==> src/rtl/tx_pkg.sv <==
// Shared types, symbol mapping, saturation and the reference RRC coefficient table
// for the dual-channel IQ pulse shaper.
package tx_pkg;

  typedef enum logic [1:0] {
    ZERO = 2'b00,
    POS  = 2'b01,
    NEG  = 2'b11
  } level_t;

  typedef enum logic {
    MODE_BPSK = 1'b0,
    MODE_QPSK = 1'b1
  } mode_t;

  typedef struct packed {
    level_t i;
    level_t q;
  } lvl_pair_t;

  localparam int SAT_W     = 64;
  localparam int RRC_TAPS  = 33;
  localparam int RRC_WIDTH = 16;

  // Rolloff 0.5, 4 samples/symbol, 8-symbol span, peak scaled to 2^15-1.
  localparam logic signed [15:0] RRC_COEFFS [RRC_TAPS] = '{
    -16'sd291, -16'sd110,  16'sd309,  16'sd474,  16'sd87,   -16'sd474, -16'sd433,
     16'sd446,  16'sd1224, 16'sd446, -16'sd2163, -16'sd4522, -16'sd3059, 16'sd4522,
     16'sd16681, 16'sd28093, 16'sd32767, 16'sd28093, 16'sd16681, 16'sd4522, -16'sd3059,
    -16'sd4522, -16'sd2163, 16'sd446,  16'sd1224, 16'sd446, -16'sd433, -16'sd474,
     16'sd87,    16'sd474,  16'sd309, -16'sd110, -16'sd291
  };

  function automatic lvl_pair_t map_sym(input mode_t mode, input logic [1:0] bits);
    lvl_pair_t p;
    if (mode == MODE_QPSK) begin
      p.i = bits[1] ? NEG : POS;
      p.q = bits[0] ? NEG : POS;
    end else begin
      p.i = bits[0] ? NEG : POS;
      p.q = ZERO;
    end
    return p;
  endfunction

  function automatic logic signed [SAT_W-1:0] sat(input logic signed [SAT_W-1:0] acc,
                                                  input int width);
    logic signed [SAT_W-1:0] hi;
    logic signed [SAT_W-1:0] lo;
    hi = (64'sd1 <<< (width - 1)) - 64'sd1;
    lo = -(64'sd1 <<< (width - 1));
    if (acc > hi) return hi;
    else if (acc < lo) return lo;
    else return acc;
  endfunction

endpackage

==> src/rtl/tx_coeff_rom.sv <==
// Combinational coefficient table shared by the I and Q shapers; taps are packed
// little-end first (tap k at bits [k*COEFF_WIDTH +: COEFF_WIDTH]).
module tx_coeff_rom
  import tx_pkg::*;
#(
  parameter int N           = 33,
  parameter int COEFF_WIDTH = 16,
  parameter int COEFF_SET   = 0
) (
  output logic [N*COEFF_WIDTH-1:0] coeffs
);

  localparam int CENTER     = (N - 1) / 2;
  localparam int RRC_CENTER = (RRC_TAPS - 1) / 2;
  localparam logic [COEFF_WIDTH-1:0] MAX_C = {1'b0, {(COEFF_WIDTH-1){1'b1}}};

  genvar gi;
  generate
    for (gi = 0; gi < N; gi++) begin : g_tap
      localparam int SRC = gi - CENTER + RRC_CENTER;
      if (COEFF_SET == 1) begin : g_test
        assign coeffs[gi*COEFF_WIDTH +: COEFF_WIDTH] = MAX_C;
      end else if (SRC >= 0 && SRC < RRC_TAPS) begin : g_rrc
        // Other tap counts/widths reuse the centre of the reference table, rescaled.
        localparam logic signed [31:0] BASE = {{16{RRC_COEFFS[SRC][15]}}, RRC_COEFFS[SRC]};
        if (COEFF_WIDTH >= RRC_WIDTH) begin : g_up
          assign coeffs[gi*COEFF_WIDTH +: COEFF_WIDTH] =
            COEFF_WIDTH'(BASE <<< (COEFF_WIDTH - RRC_WIDTH));
        end else begin : g_dn
          assign coeffs[gi*COEFF_WIDTH +: COEFF_WIDTH] =
            COEFF_WIDTH'(BASE >>> (RRC_WIDTH - COEFF_WIDTH));
        end
      end else begin : g_zero
        assign coeffs[gi*COEFF_WIDTH +: COEFF_WIDTH] = '0;
      end
    end
  endgenerate

endmodule

==> src/rtl/tx_iq_pulse_shaper.sv <==
// Symbol FIFO, per-symbol BPSK/QPSK mapping, zero-stuffing by SPS and twin
// multiplier-free N-tap FIR shapers producing one saturated I/Q pair per clock.
module tx_iq_pulse_shaper
  import tx_pkg::*;
#(
  parameter int N           = 33,
  parameter int DATA_WIDTH  = 16,
  parameter int COEFF_WIDTH = 16,
  parameter int SPS         = 4,
  parameter int FIFO_DEPTH  = 8,
  parameter int SHIFT       = 15,
  parameter int COEFF_SET   = 0
) (
  input  logic                         clk,
  input  logic                         reset,
  input  logic [1:0]                   trans_in,
  input  logic                         mode_in,
  input  logic                         sym_valid,
  output logic                         sym_ready,
  output logic signed [DATA_WIDTH-1:0] out_i,
  output logic signed [DATA_WIDTH-1:0] out_q,
  output logic                         out_valid,
  output logic                         sym_strobe,
  output logic                         underrun
);

  localparam int ACC_W = COEFF_WIDTH + $clog2(N) + 1;
  localparam int PTR_W = $clog2(FIFO_DEPTH);
  localparam int PH_W  = $clog2(SPS);

  logic [2:0]         r_mem [FIFO_DEPTH];
  logic [PTR_W-1:0]   r_wr_ptr, r_rd_ptr;
  logic [PTR_W:0]     r_count;
  logic [PH_W-1:0]    r_phase;
  logic               r_seen;
  logic [1:0]         r_strb;
  level_t             r_lvl_i, r_lvl_q;
  level_t             r_tap_i [N];
  level_t             r_tap_q [N];

  logic               w_full, w_empty, w_push, w_pop, w_phase0;
  logic [2:0]         w_rd_entry;
  lvl_pair_t          w_pair;
  logic [N*COEFF_WIDTH-1:0] w_coeffs;
  logic signed [ACC_W-1:0]  w_term_i [N];
  logic signed [ACC_W-1:0]  w_term_q [N];
  logic signed [ACC_W-1:0]  w_acc_i, w_acc_q, w_sh_i, w_sh_q;

  assign w_full     = (r_count == (PTR_W+1)'(FIFO_DEPTH));
  assign w_empty    = (r_count == '0);
  assign w_phase0   = (r_phase == '0);
  assign w_push     = sym_valid && !w_full;
  assign w_pop      = w_phase0 && !w_empty;
  assign sym_ready  = !w_full;
  assign w_rd_entry = r_mem[r_rd_ptr];
  assign w_pair     = map_sym(mode_t'(w_rd_entry[2]), w_rd_entry[1:0]);

  always_ff @(posedge clk) begin
    if (reset && w_push) r_mem[r_wr_ptr] <= {mode_in, trans_in};
  end

  always_ff @(posedge clk) begin
    if (!reset) begin
      r_wr_ptr   <= '0;
      r_rd_ptr   <= '0;
      r_count    <= '0;
      r_phase    <= '0;
      r_seen     <= 1'b0;
      r_strb     <= 2'b00;
      r_lvl_i    <= ZERO;
      r_lvl_q    <= ZERO;
      underrun   <= 1'b0;
      out_valid  <= 1'b0;
      sym_strobe <= 1'b0;
    end else begin
      if (w_push) begin
        r_wr_ptr <= r_wr_ptr + 1'b1;
        r_seen   <= 1'b1;
      end
      if (w_pop) r_rd_ptr <= r_rd_ptr + 1'b1;
      case ({w_push, w_pop})
        2'b10:   r_count <= r_count + 1'b1;
        2'b01:   r_count <= r_count - 1'b1;
        default: r_count <= r_count;
      endcase
      r_phase <= (r_phase == PH_W'(SPS - 1)) ? '0 : r_phase + 1'b1;
      // Non-zero levels only at a phase-0 pop; every other slot is zero-stuffed.
      r_lvl_i <= w_pop ? w_pair.i : ZERO;
      r_lvl_q <= w_pop ? w_pair.q : ZERO;
      if (w_phase0 && w_empty && r_seen) underrun <= 1'b1;
      r_strb     <= {r_strb[0], w_phase0};
      sym_strobe <= r_strb[1];
      out_valid  <= 1'b1;
    end
  end

  always_ff @(posedge clk) begin
    if (!reset) begin
      for (int k = 0; k < N; k++) begin
        r_tap_i[k] <= ZERO;
        r_tap_q[k] <= ZERO;
      end
    end else begin
      r_tap_i[0] <= r_lvl_i;
      r_tap_q[0] <= r_lvl_q;
      for (int k = 1; k < N; k++) begin
        r_tap_i[k] <= r_tap_i[k-1];
        r_tap_q[k] <= r_tap_q[k-1];
      end
    end
  end

  tx_coeff_rom #(
    .N           (N),
    .COEFF_WIDTH (COEFF_WIDTH),
    .COEFF_SET   (COEFF_SET)
  ) u_rom (
    .coeffs (w_coeffs)
  );

  genvar gi;
  generate
    for (gi = 0; gi < N; gi++) begin : g_term
      logic signed [ACC_W-1:0] w_c;
      assign w_c = {{(ACC_W-COEFF_WIDTH){w_coeffs[gi*COEFF_WIDTH+COEFF_WIDTH-1]}},
                    w_coeffs[gi*COEFF_WIDTH +: COEFF_WIDTH]};
      assign w_term_i[gi] = (r_tap_i[gi] == POS) ? w_c : (r_tap_i[gi] == NEG) ? -w_c : '0;
      assign w_term_q[gi] = (r_tap_q[gi] == POS) ? w_c : (r_tap_q[gi] == NEG) ? -w_c : '0;
    end
  endgenerate

  always_comb begin
    w_acc_i = '0;
    w_acc_q = '0;
    for (int k = 0; k < N; k++) begin
      w_acc_i = w_acc_i + w_term_i[k];
      w_acc_q = w_acc_q + w_term_q[k];
    end
  end

  assign w_sh_i = w_acc_i >>> SHIFT;
  assign w_sh_q = w_acc_q >>> SHIFT;

  always_ff @(posedge clk) begin
    if (!reset) begin
      out_i <= '0;
      out_q <= '0;
    end else begin
      out_i <= DATA_WIDTH'(sat({{(SAT_W-ACC_W){w_sh_i[ACC_W-1]}}, w_sh_i}, DATA_WIDTH));
      out_q <= DATA_WIDTH'(sat({{(SAT_W-ACC_W){w_sh_q[ACC_W-1]}}, w_sh_q}, DATA_WIDTH));
    end
  end

endmodule
==> config.mk <==
export PLATFORM = asap7
export DESIGN_NAME = tx_iq_pulse_shaper
export DESIGN_NICKNAME = d
export VERILOG_FILES = /design/src/rtl/tx_pkg.sv /design/src/rtl/tx_coeff_rom.sv /design/src/rtl/tx_iq_pulse_shaper.sv
export SDC_FILE = /design/constraint.sdc
export NUM_CORES = 1
export LEC_CHECK = 0
export ABC_CLOCK_PERIOD_IN_PS = 2230
export BUFFER_PORTS_ARGS = -buffer_cell BUFx2_ASAP7_75t_R
export CAP_MARGIN = 25
export CORE_MARGIN = 1.5
export CORE_UTILIZATION = 55
export CORNER = WC
export DETAILED_ROUTE_END_ITERATION = 12
export GPL_TIMING_DRIVEN = 1
export PLACE_DENSITY = 0.73
export SLEW_MARGIN = 20
export SYNTH_ARGS = -nofsm -noshare
export SYNTH_HDL_FRONTEND = slang
export SYNTH_SLANG_ARGS = --single-unit
==> constraint.sdc <==
# times in ps, capacitances in fF
create_clock -name clk -period 2230 [get_ports clk]
set_clock_uncertainty 20 [all_clocks]
set_input_delay 223 -clock clk [delete_from_list [all_inputs] [get_ports clk]]
set_output_delay 223 -clock clk [all_outputs]
set_load 10 [all_outputs]
==> results of run 1 <==
metal layers:
metal  share of wire, %  vias to the layer above
M1                    -                     7470
M2                   35                    12400
M3                   51                     1179
M4                   12                       77
M5                  1.5                        0
M6                    0                        0
M7                    0                        -
cells by family (layout without fill, tap and decap cells):
family	after synthesis	after routing
flip-flops	198	198
adder cells (fa/ha/maj)	723	723
AO/OA/AOI/OAI	167	167
XOR/XNOR	304	304
AND/OR/NAND/NOR	504	504
buffers and inverters	1247	1269
layout by cell type (no fill, tap or decap), drive strengths merged, types with 24 or more instances in the layout:
master  instances
AND3           37
DFFHQN        198
AND2          129
FA            602
INV          1160
BUF           102
OA211          24
NAND2          79
OR2            70
XOR2           64
AO21           66
MAJ           121
OR3            35
NOR2          137
XNOR2         240
OA21           31
worst register-to-register path, stage delays in order, from the launching register on:
cell and delay (ps):
DFFHQNx1 100, INVx1 31, NAND2x1 59, FAx1 204, INVx1 74, FAx1 186, XNOR2x2 91, XOR2x2 57
FAx1 97, FAx1 78, INVx1 33, FAx1 65, INVx1 30, FAx1 63, INVx1 28, FAx1 105
OR2x2 66, OA211x2 63, AO22x1 41, AO21x1 34, AO21x1 45, OA211x2 60, OA222x2 55, OR3x1 46
AND3x2 30
power by group through the flow:
stage               registers [mW]  logic (mW)  clock network (mW)
floorplan                    0.104      0.0851                   0
global placement             0.105      0.0909                   0
detailed placement           0.105      0.0920                   0
CTS                          0.102      0.0921              0.0896
global route                 0.102      0.0963              0.0926
finish                       0.102      0.0917              0.0879
stage by stage:
| stage | hold slack (ps) | area [um^2] | power, mW | setup WS [ps] | std cells |
|---|---|---|---|---|---|
| floorplan | 51.7 | 366 | 0.189 | 549 | 3143 |
| global placement | 51.7 | 370 | 0.196 | 480 | 3346 |
| detailed placement | 52.1 | 371 | 0.196 | 471 | 3360 |
| CTS | 52.2 | 380 | 0.284 | 464 | 3392 |
| global route | 53.3 | 381 | 0.291 | 383 | 3403 |
| finish | 51.5 | 381 | 0.281 | 463 | 3403 |
worst paths after layout:
| path | start | to | depth (start not counted) |
|---|---|---|---|
| setup reg to reg | r_tap_i[0][44] | out_i[13] | 24 |
| hold reg to reg | r_lvl_i[0] | r_tap_i[0][0] | 1 |
| setup / recovery | r_tap_i[0][44] | out_i[13] | 24 |
| hold / removal | r_lvl_i[0] | r_tap_i[0][0] | 1 |
final cells by class:
class / count / area [um^2]
clock buffer: 22 / 6.25
inverter: 1157 / 50.8
timing repair buffer: 80 / 5.90
clock inverter: 10 / 2.67
multi-input combinational: 1698 / 251
sequential: 198 / 57.7
tap: 238 / 6.94
fill: 3348 / 280
registers in the layout, summed over array words and instances, names as in the netlist, named ones only:
register	count
r_tap_i	66
r_tap_q	66
r_mem	24
out_i	9
out_q	8
r_count	4
r_rd_ptr	3
r_wr_ptr	3
r_lvl_i	2
r_lvl_q	2
r_phase	2
r_strb	2
out_valid	1
r_seen	1
sym_strobe	1
underrun	1
==> results.py, run 1 <==
metrics = {
    "outcome": {
        "status": "finished clean",
    },
    "setup_path": {
        "start_kind": "flop",
        "cpMostUsedCell": "FAx1",
        "worstSetupPathType": "flop to flop",
        "rrSetupSlack_ps": 463,
        "critPathMaxStageDelay_ps": 204,
        "cp-end-kind": "flop",
        "cp_cell_sequence": "INVx1, NAND2x1, FAx1, INVx1, FAx1, XNOR2x2, XOR2x2, FAx1, FAx1, INVx1, FAx1, INVx1, FAx1, INVx1, FAx1, OR2x2, OA211x2, AO22x1, AO21x1, AO21x1, OA211x2, OA222x2, OR3x1, AND3x2",
        "critPathBufInv": 5,
        "cp_max_fo": 5,
        "arrival_ps": 1857,
        "cpMaxStageDelayCell": "FAx1",
        "required_ps": 2320,
        "cp_top_family": "adder cells",
    },
    "power_and_ir_drop": {
        "sw_frac_of_total_pct": 32.1,
        "p_comb_share_pct": 32.6,
        "p_leak_nw": 5390,
        "clkPwrFrac_pct": 31.2,
        "switchingPower_mw": 0.0902,
        "pwr-share-seq_pct": 36.2,
        "internal_power_mw": 0.186,
        "power.density_nw_per_um2": 739,
        "peakVddDrop_uv": 776,
    },
    "cells_and_area": {
        "final_util_pct": 57.6,
        "fin_nets": 3760,
        "syn_to_final_growth_pct": 4.10,
        "drive_gt1_share_pct": 25.5,
        "antenna_cells": 0,
    },
    "die": {
        "die_area_um2": 829,
        "start_util_pct": 55.4,
        "design.core.area_um2": 661,
        "dieWidth_um": 28.8,
        "boundaryPins": 42,
        "die_h_um": 28.8,
        "rows": 95,
    },
    "synth": {
        "synth_area_um2": 366,
        "syn_area_per_cell_um2": 0.116,
        "synth_top_area_share_pct": 33.6,
        "synth_common_cells": "1155 x INVx1, 602 x FAx1, 238 x XNOR2x2",
        "synth-xor-area-share_pct": 13.3,
        "synth_seq_cells": 198,
        "ys_seq_area_share_pct": 15.8,
        "synth_area_leaders": "FAx1 34%, DFFHQNx1 16%, INVx1 14%, XNOR2x2 10%, MAJx2 4.3%",
        "ys_types": 40,
        "synth_compound_area_share_pct": 4.97,
        "synthAdderAreaFrac_pct": 37.9,
        "synth-simple-area-share_pct": 12.2,
        "synth.yosys.warnings": 2,
        "synth_top_flop_cell": "DFFHQNx1",
        "synth_cells": 3143,
        "post-synth-top-count-cell": "INVx1",
        "syn-num-nets": 3751,
        "async_flop_share_pct": 0,
        "synth_top_area_cell": "FAx1",
        "synth_comb_area_leader": "adder cells",
    },
    "route": {
        "wl_m3_mm": 3.04,
        "ant_nets": 0,
        "drt_iter0_drc": 495,
        "wl_m4_um": 687,
        "drcViolationCount": 0,
        "routed_via_density": 6.19,
        "routedWlPerCell_um": 1.73,
        "wl_m2_mm": 2.09,
        "dr.pass1.iters": 6,
        "dr_total_vias": 21100,
        "drt-total-wl_mm": 5.90,
    },
    "clock_network": {
        "root_buffer": "BUFx8",
        "ctsResizeCount": 0,
        "cts_hold_buf": 0,
        "clockBufferDepth": 2,
        "cts_tree": "done",
        "h-tree-depth": 4,
        "clock-sinks": 198,
        "numCtsBuffers": 17,
        "cts_setup_buffers": 0,
        "path_clk_slew_ps": 23,
        "clk_latency_ps": 124,
    },
    "placement": {
        "dp_hpwl_mm": 5.39,
        "globalplace.congestion": 0.613,
        "io_buffers": 41,
    },
    "sta": {
        "drv_slew": 0,
        "period_needed_ps": 1767,
        "setup_tns_ps": 0,
        "max-slew-margin-rel_pct": 25.6,
        "setup_viol": 0,
        "finalCritPeriodShare_pct": 79.3,
        "hold_viol_final": 0,
        "rsz0062_at_grt": "no",
        "clock.fmax_mhz": 566,
        "tightestPinTransition_ps": 238,
    },
    "grt": {
        "grt_usage_pct": 9.27,
        "m4_usage_pct": 2.15,
        "grt.overflow.total": 0,
        "grt_pass1_vias": 21000,
        "use_m2_pct": 22.8,
        "grt_pass1_wl_mm": 10.1,
        "grt_use_m3_pct": 18.8,
        "grt_start_max_net_pins": 56,
        "grt.busiest_layer": "M2",
    },
    "flow_run": {
        "maxCapViolations": 0,
    },
    "worst_hold_path": {
        "hold_path_class": "flop to flop",
    },
}
Note: power is estimated with default switching activity, not from simulation.
==> run 2: changes to the inputs <==
--- a/config.mk
+++ b/config.mk
@@ -5,7 +5,8 @@
 export SDC_FILE = /design/constraint.sdc
 export NUM_CORES = 1
 export LEC_CHECK = 0
-export ABC_CLOCK_PERIOD_IN_PS = 2230
+export ABC_AREA = 1
+export ABC_CLOCK_PERIOD_IN_PS = 1820
 export BUFFER_PORTS_ARGS = -buffer_cell BUFx2_ASAP7_75t_R
 export CAP_MARGIN = 25
 export CORE_MARGIN = 1.5
==> constraint.sdc (replaced) <==
# times in ps, capacitances in fF
create_clock -name clk -period 1820 [get_ports clk]
set_clock_uncertainty 20 [all_clocks]
set_input_delay 182 -clock clk [delete_from_list [all_inputs] [get_ports clk]]
set_output_delay 182 -clock clk [all_outputs]
set_load 10 [all_outputs]
==> results.py, run 2 <==
metrics = {
    "outcome": {
        "status": "finished clean",
    },
    "sta": {
        "rsz0062_at_grt": "no",
        "finalCritPeriodShare_pct": 92.2,
        "clock.fmax_mhz": 596,
        "tightestPinTransition_ps": 256,
        "setup_viol": 0,
        "period_needed_ps": 1678,
        "setup_tns_ps": 0,
        "hold_viol_final": 0,
        "max-slew-margin-rel_pct": 20.0,
        "drv_slew": 0,
    },
    "power_and_ir_drop": {
        "p_leak_nw": 5360,
        "peakVddDrop_uv": 1110,
        "power_mw": 0.352,
        "power.density_nw_per_um2": 895,
    },
    "route": {
        "ant_nets": 0,
        "drt-total-wl_mm": 5.99,
        "routedWlPerCell_um": 1.67,
        "dr_total_vias": 22000,
        "dr.pass1.iters": 4,
        "drt_iter0_drc": 487,
        "routed_via_density": 6.13,
        "drcViolationCount": 0,
    },
    "clock_network": {
        "h-tree-depth": 4,
        "path_clk_slew_ps": 25,
        "cts_tree": "done",
        "numCtsBuffers": 17,
        "clk_latency_ps": 120,
        "root_buffer": "BUFx8",
        "clockBufferDepth": 2,
        "ctsResizeCount": 0,
        "cts_setup_buffers": 0,
        "clock-sinks": 198,
        "cts_hold_buf": 0,
    },
    "placement": {
        "globalplace.congestion": 0.607,
        "io_buffers": 41,
        "dp_hpwl_mm": 5.53,
    },
    "grt": {
        "grt_start_max_net_pins": 48,
        "grt_pass1_wl_mm": 10.4,
        "grt_usage_pct": 9.16,
        "grt_pass1_vias": 21500,
        "grt.overflow.total": 0,
    },
    "synth": {
        "ys_seq_area_share_pct": 15.4,
        "synth_area_um2": 376,
        "syn_area_per_cell_um2": 0.114,
        "synth_top_flop_cell": "DFFHQNx1",
        "synth_seq_cells": 198,
        "post-synth-top-count-cell": "INVx1",
        "synth_common_cells": "1227 x INVx1, 602 x FAx1, 358 x NOR2x1",
        "synth_top_area_cell": "FAx1",
        "ys_types": 37,
        "async_flop_share_pct": 0,
        "synth.yosys.warnings": 2,
        "synth_area_leaders": "FAx1 33%, DFFHQNx1 15%, INVx1 14%, XOR2x2 11%, NOR2x1 8.3%",
        "syn-num-nets": 3911,
        "synth_cells": 3303,
        "synth_top_area_share_pct": 32.7,
    },
    "die": {
        "die_h_um": 29.1,
        "boundaryPins": 42,
        "design.core.area_um2": 676,
        "rows": 96,
        "dieWidth_um": 29.1,
        "start_util_pct": 55.6,
        "die_area_um2": 849,
    },
    "flow_run": {
        "maxCapViolations": 0,
    },
    "setup_path": {
        "start_kind": "flop",
        "worstSetupPathType": "flop to flop",
        "cp-end-kind": "flop",
        "arrival_ps": 1763,
        "required_ps": 1905,
        "cp_max_fo": 4,
    },
    "worst_hold_path": {
        "hold_path_class": "flop to flop",
    },
    "cells_and_area": {
        "reg_top3": "r_tap_i x66, r_tap_q x66, r_mem x24",
        "drive_gt1_share_pct": 18.0,
        "antenna_cells": 0,
        "fin_nets": 3935,
        "fill_cells": 3547,
        "syn_to_final_growth_pct": 4.56,
        "layout_common_cells": "1226 x INVx1, 602 x FAx1, 358 x NOR2x1",
        "layout_commonest_cell": "INVx1",
    },
}
-- run 2: cell count changes after synthesis, sizes merged, moves of 40 or more --
cell and change:
INV +75, OR2 -66, AO21 +40, NOR2 +226, XOR2 +198, AND2 -62, XNOR2 -221
-- run 2: critical path, stage by stage (launching register included) --
cell      delay, ps
DFFHQNx1        109
NOR2x1           49
INVx1            56
FAx1            193
INVx1            70
FAx1            205
FAx1             98
INVx1            38
FAx1             85
INVx1            37
FAx1             66
INVx1            30
FAx1             63
INVx1            30
FAx1             59
INVx1            30
FAx1            115
NOR2x1           46
NOR2x1           27
AND2x2           36
OA211x2          58
OAI21x1          15
AOI21x1          23
OAI21x1          29
INVx1            28
OAI21x1          25
AOI21x1          21
-- run 2: final cells by class --
type / count / area (um^2) / share of cell area (%)
Tap cell: 241 / 7.03 / 1.79
Clock buffer: 19 / 5.86 / 1.49
Inverter: 1232 / 54.0 / 13.7
Sequential cell: 198 / 57.7 / 14.7
Clock inverter: 13 / 3.89 / 0.991
Multi-Input combinational cell: 1811 / 259 / 66.0
Timing Repair Buffer: 67 / 4.96 / 1.26
-- run 2: path summary, 6_finish.rpt --
kind / start / end / slack, ps / cells after the start
worst min-delay path: r_lvl_q[1] / r_tap_q[0][1] / 49 / 1
worst max register to register: r_tap_i[0][44] / out_i[13] / 142 / 26
worst max-delay path: r_tap_i[0][44] / out_i[13] / 142 / 26
worst min register to register: r_lvl_q[1] / r_tap_q[0][1] / 49 / 1
-- run 2: per-stage QoR --
stage	instance area, um^2	util [%]	setup WS [ps]	instances	hold WS, ps
after global routing	393	58.1	61.1	3581	53.8
final	393	58.1	142	3581	49.4
after detailed placement	383	56.7	147	3549	52.3
after CTS	393	58.1	136	3581	51.9
after global placement	383	56.6	164	3546	52.0
after floorplan	376	-	262	3303	51.7
-- run 2: power by group --
part	internal, mW	switching (mW)
clock	0.0603	0.0490
combinational	0.0477	0.0670
sequential	0.116	0.00623
total	0.224	0.122
-- run 2: per-layer routing --
layer | vias up | GRT usage [%] | routed length, um
M7 | - | 0 | 0
M6 | 0 | 0 | 0
M5 | 0 | 1.23 | 64
M4 | 73 | 2.19 | 670
M3 | 1180 | 18.3 | 3010
M2 | 12800 | 23.0 | 2240
M1 | 7930 | - | -
-- run 2: logic make-up (layout without fill, tap and decap cells) --
logic type / count (synthesis) / after routing / share of synthesized area [%]
simple gates: 588 / 588 / 14.4
fa+ha+maj: 687 / 687 / 35.7
flops: 198 / 198 / 15.4
compound gates: 255 / 255 / 7.01
buf+inv: 1294 / 1331 / 15.6
xor+xnor: 281 / 281 / 12.0
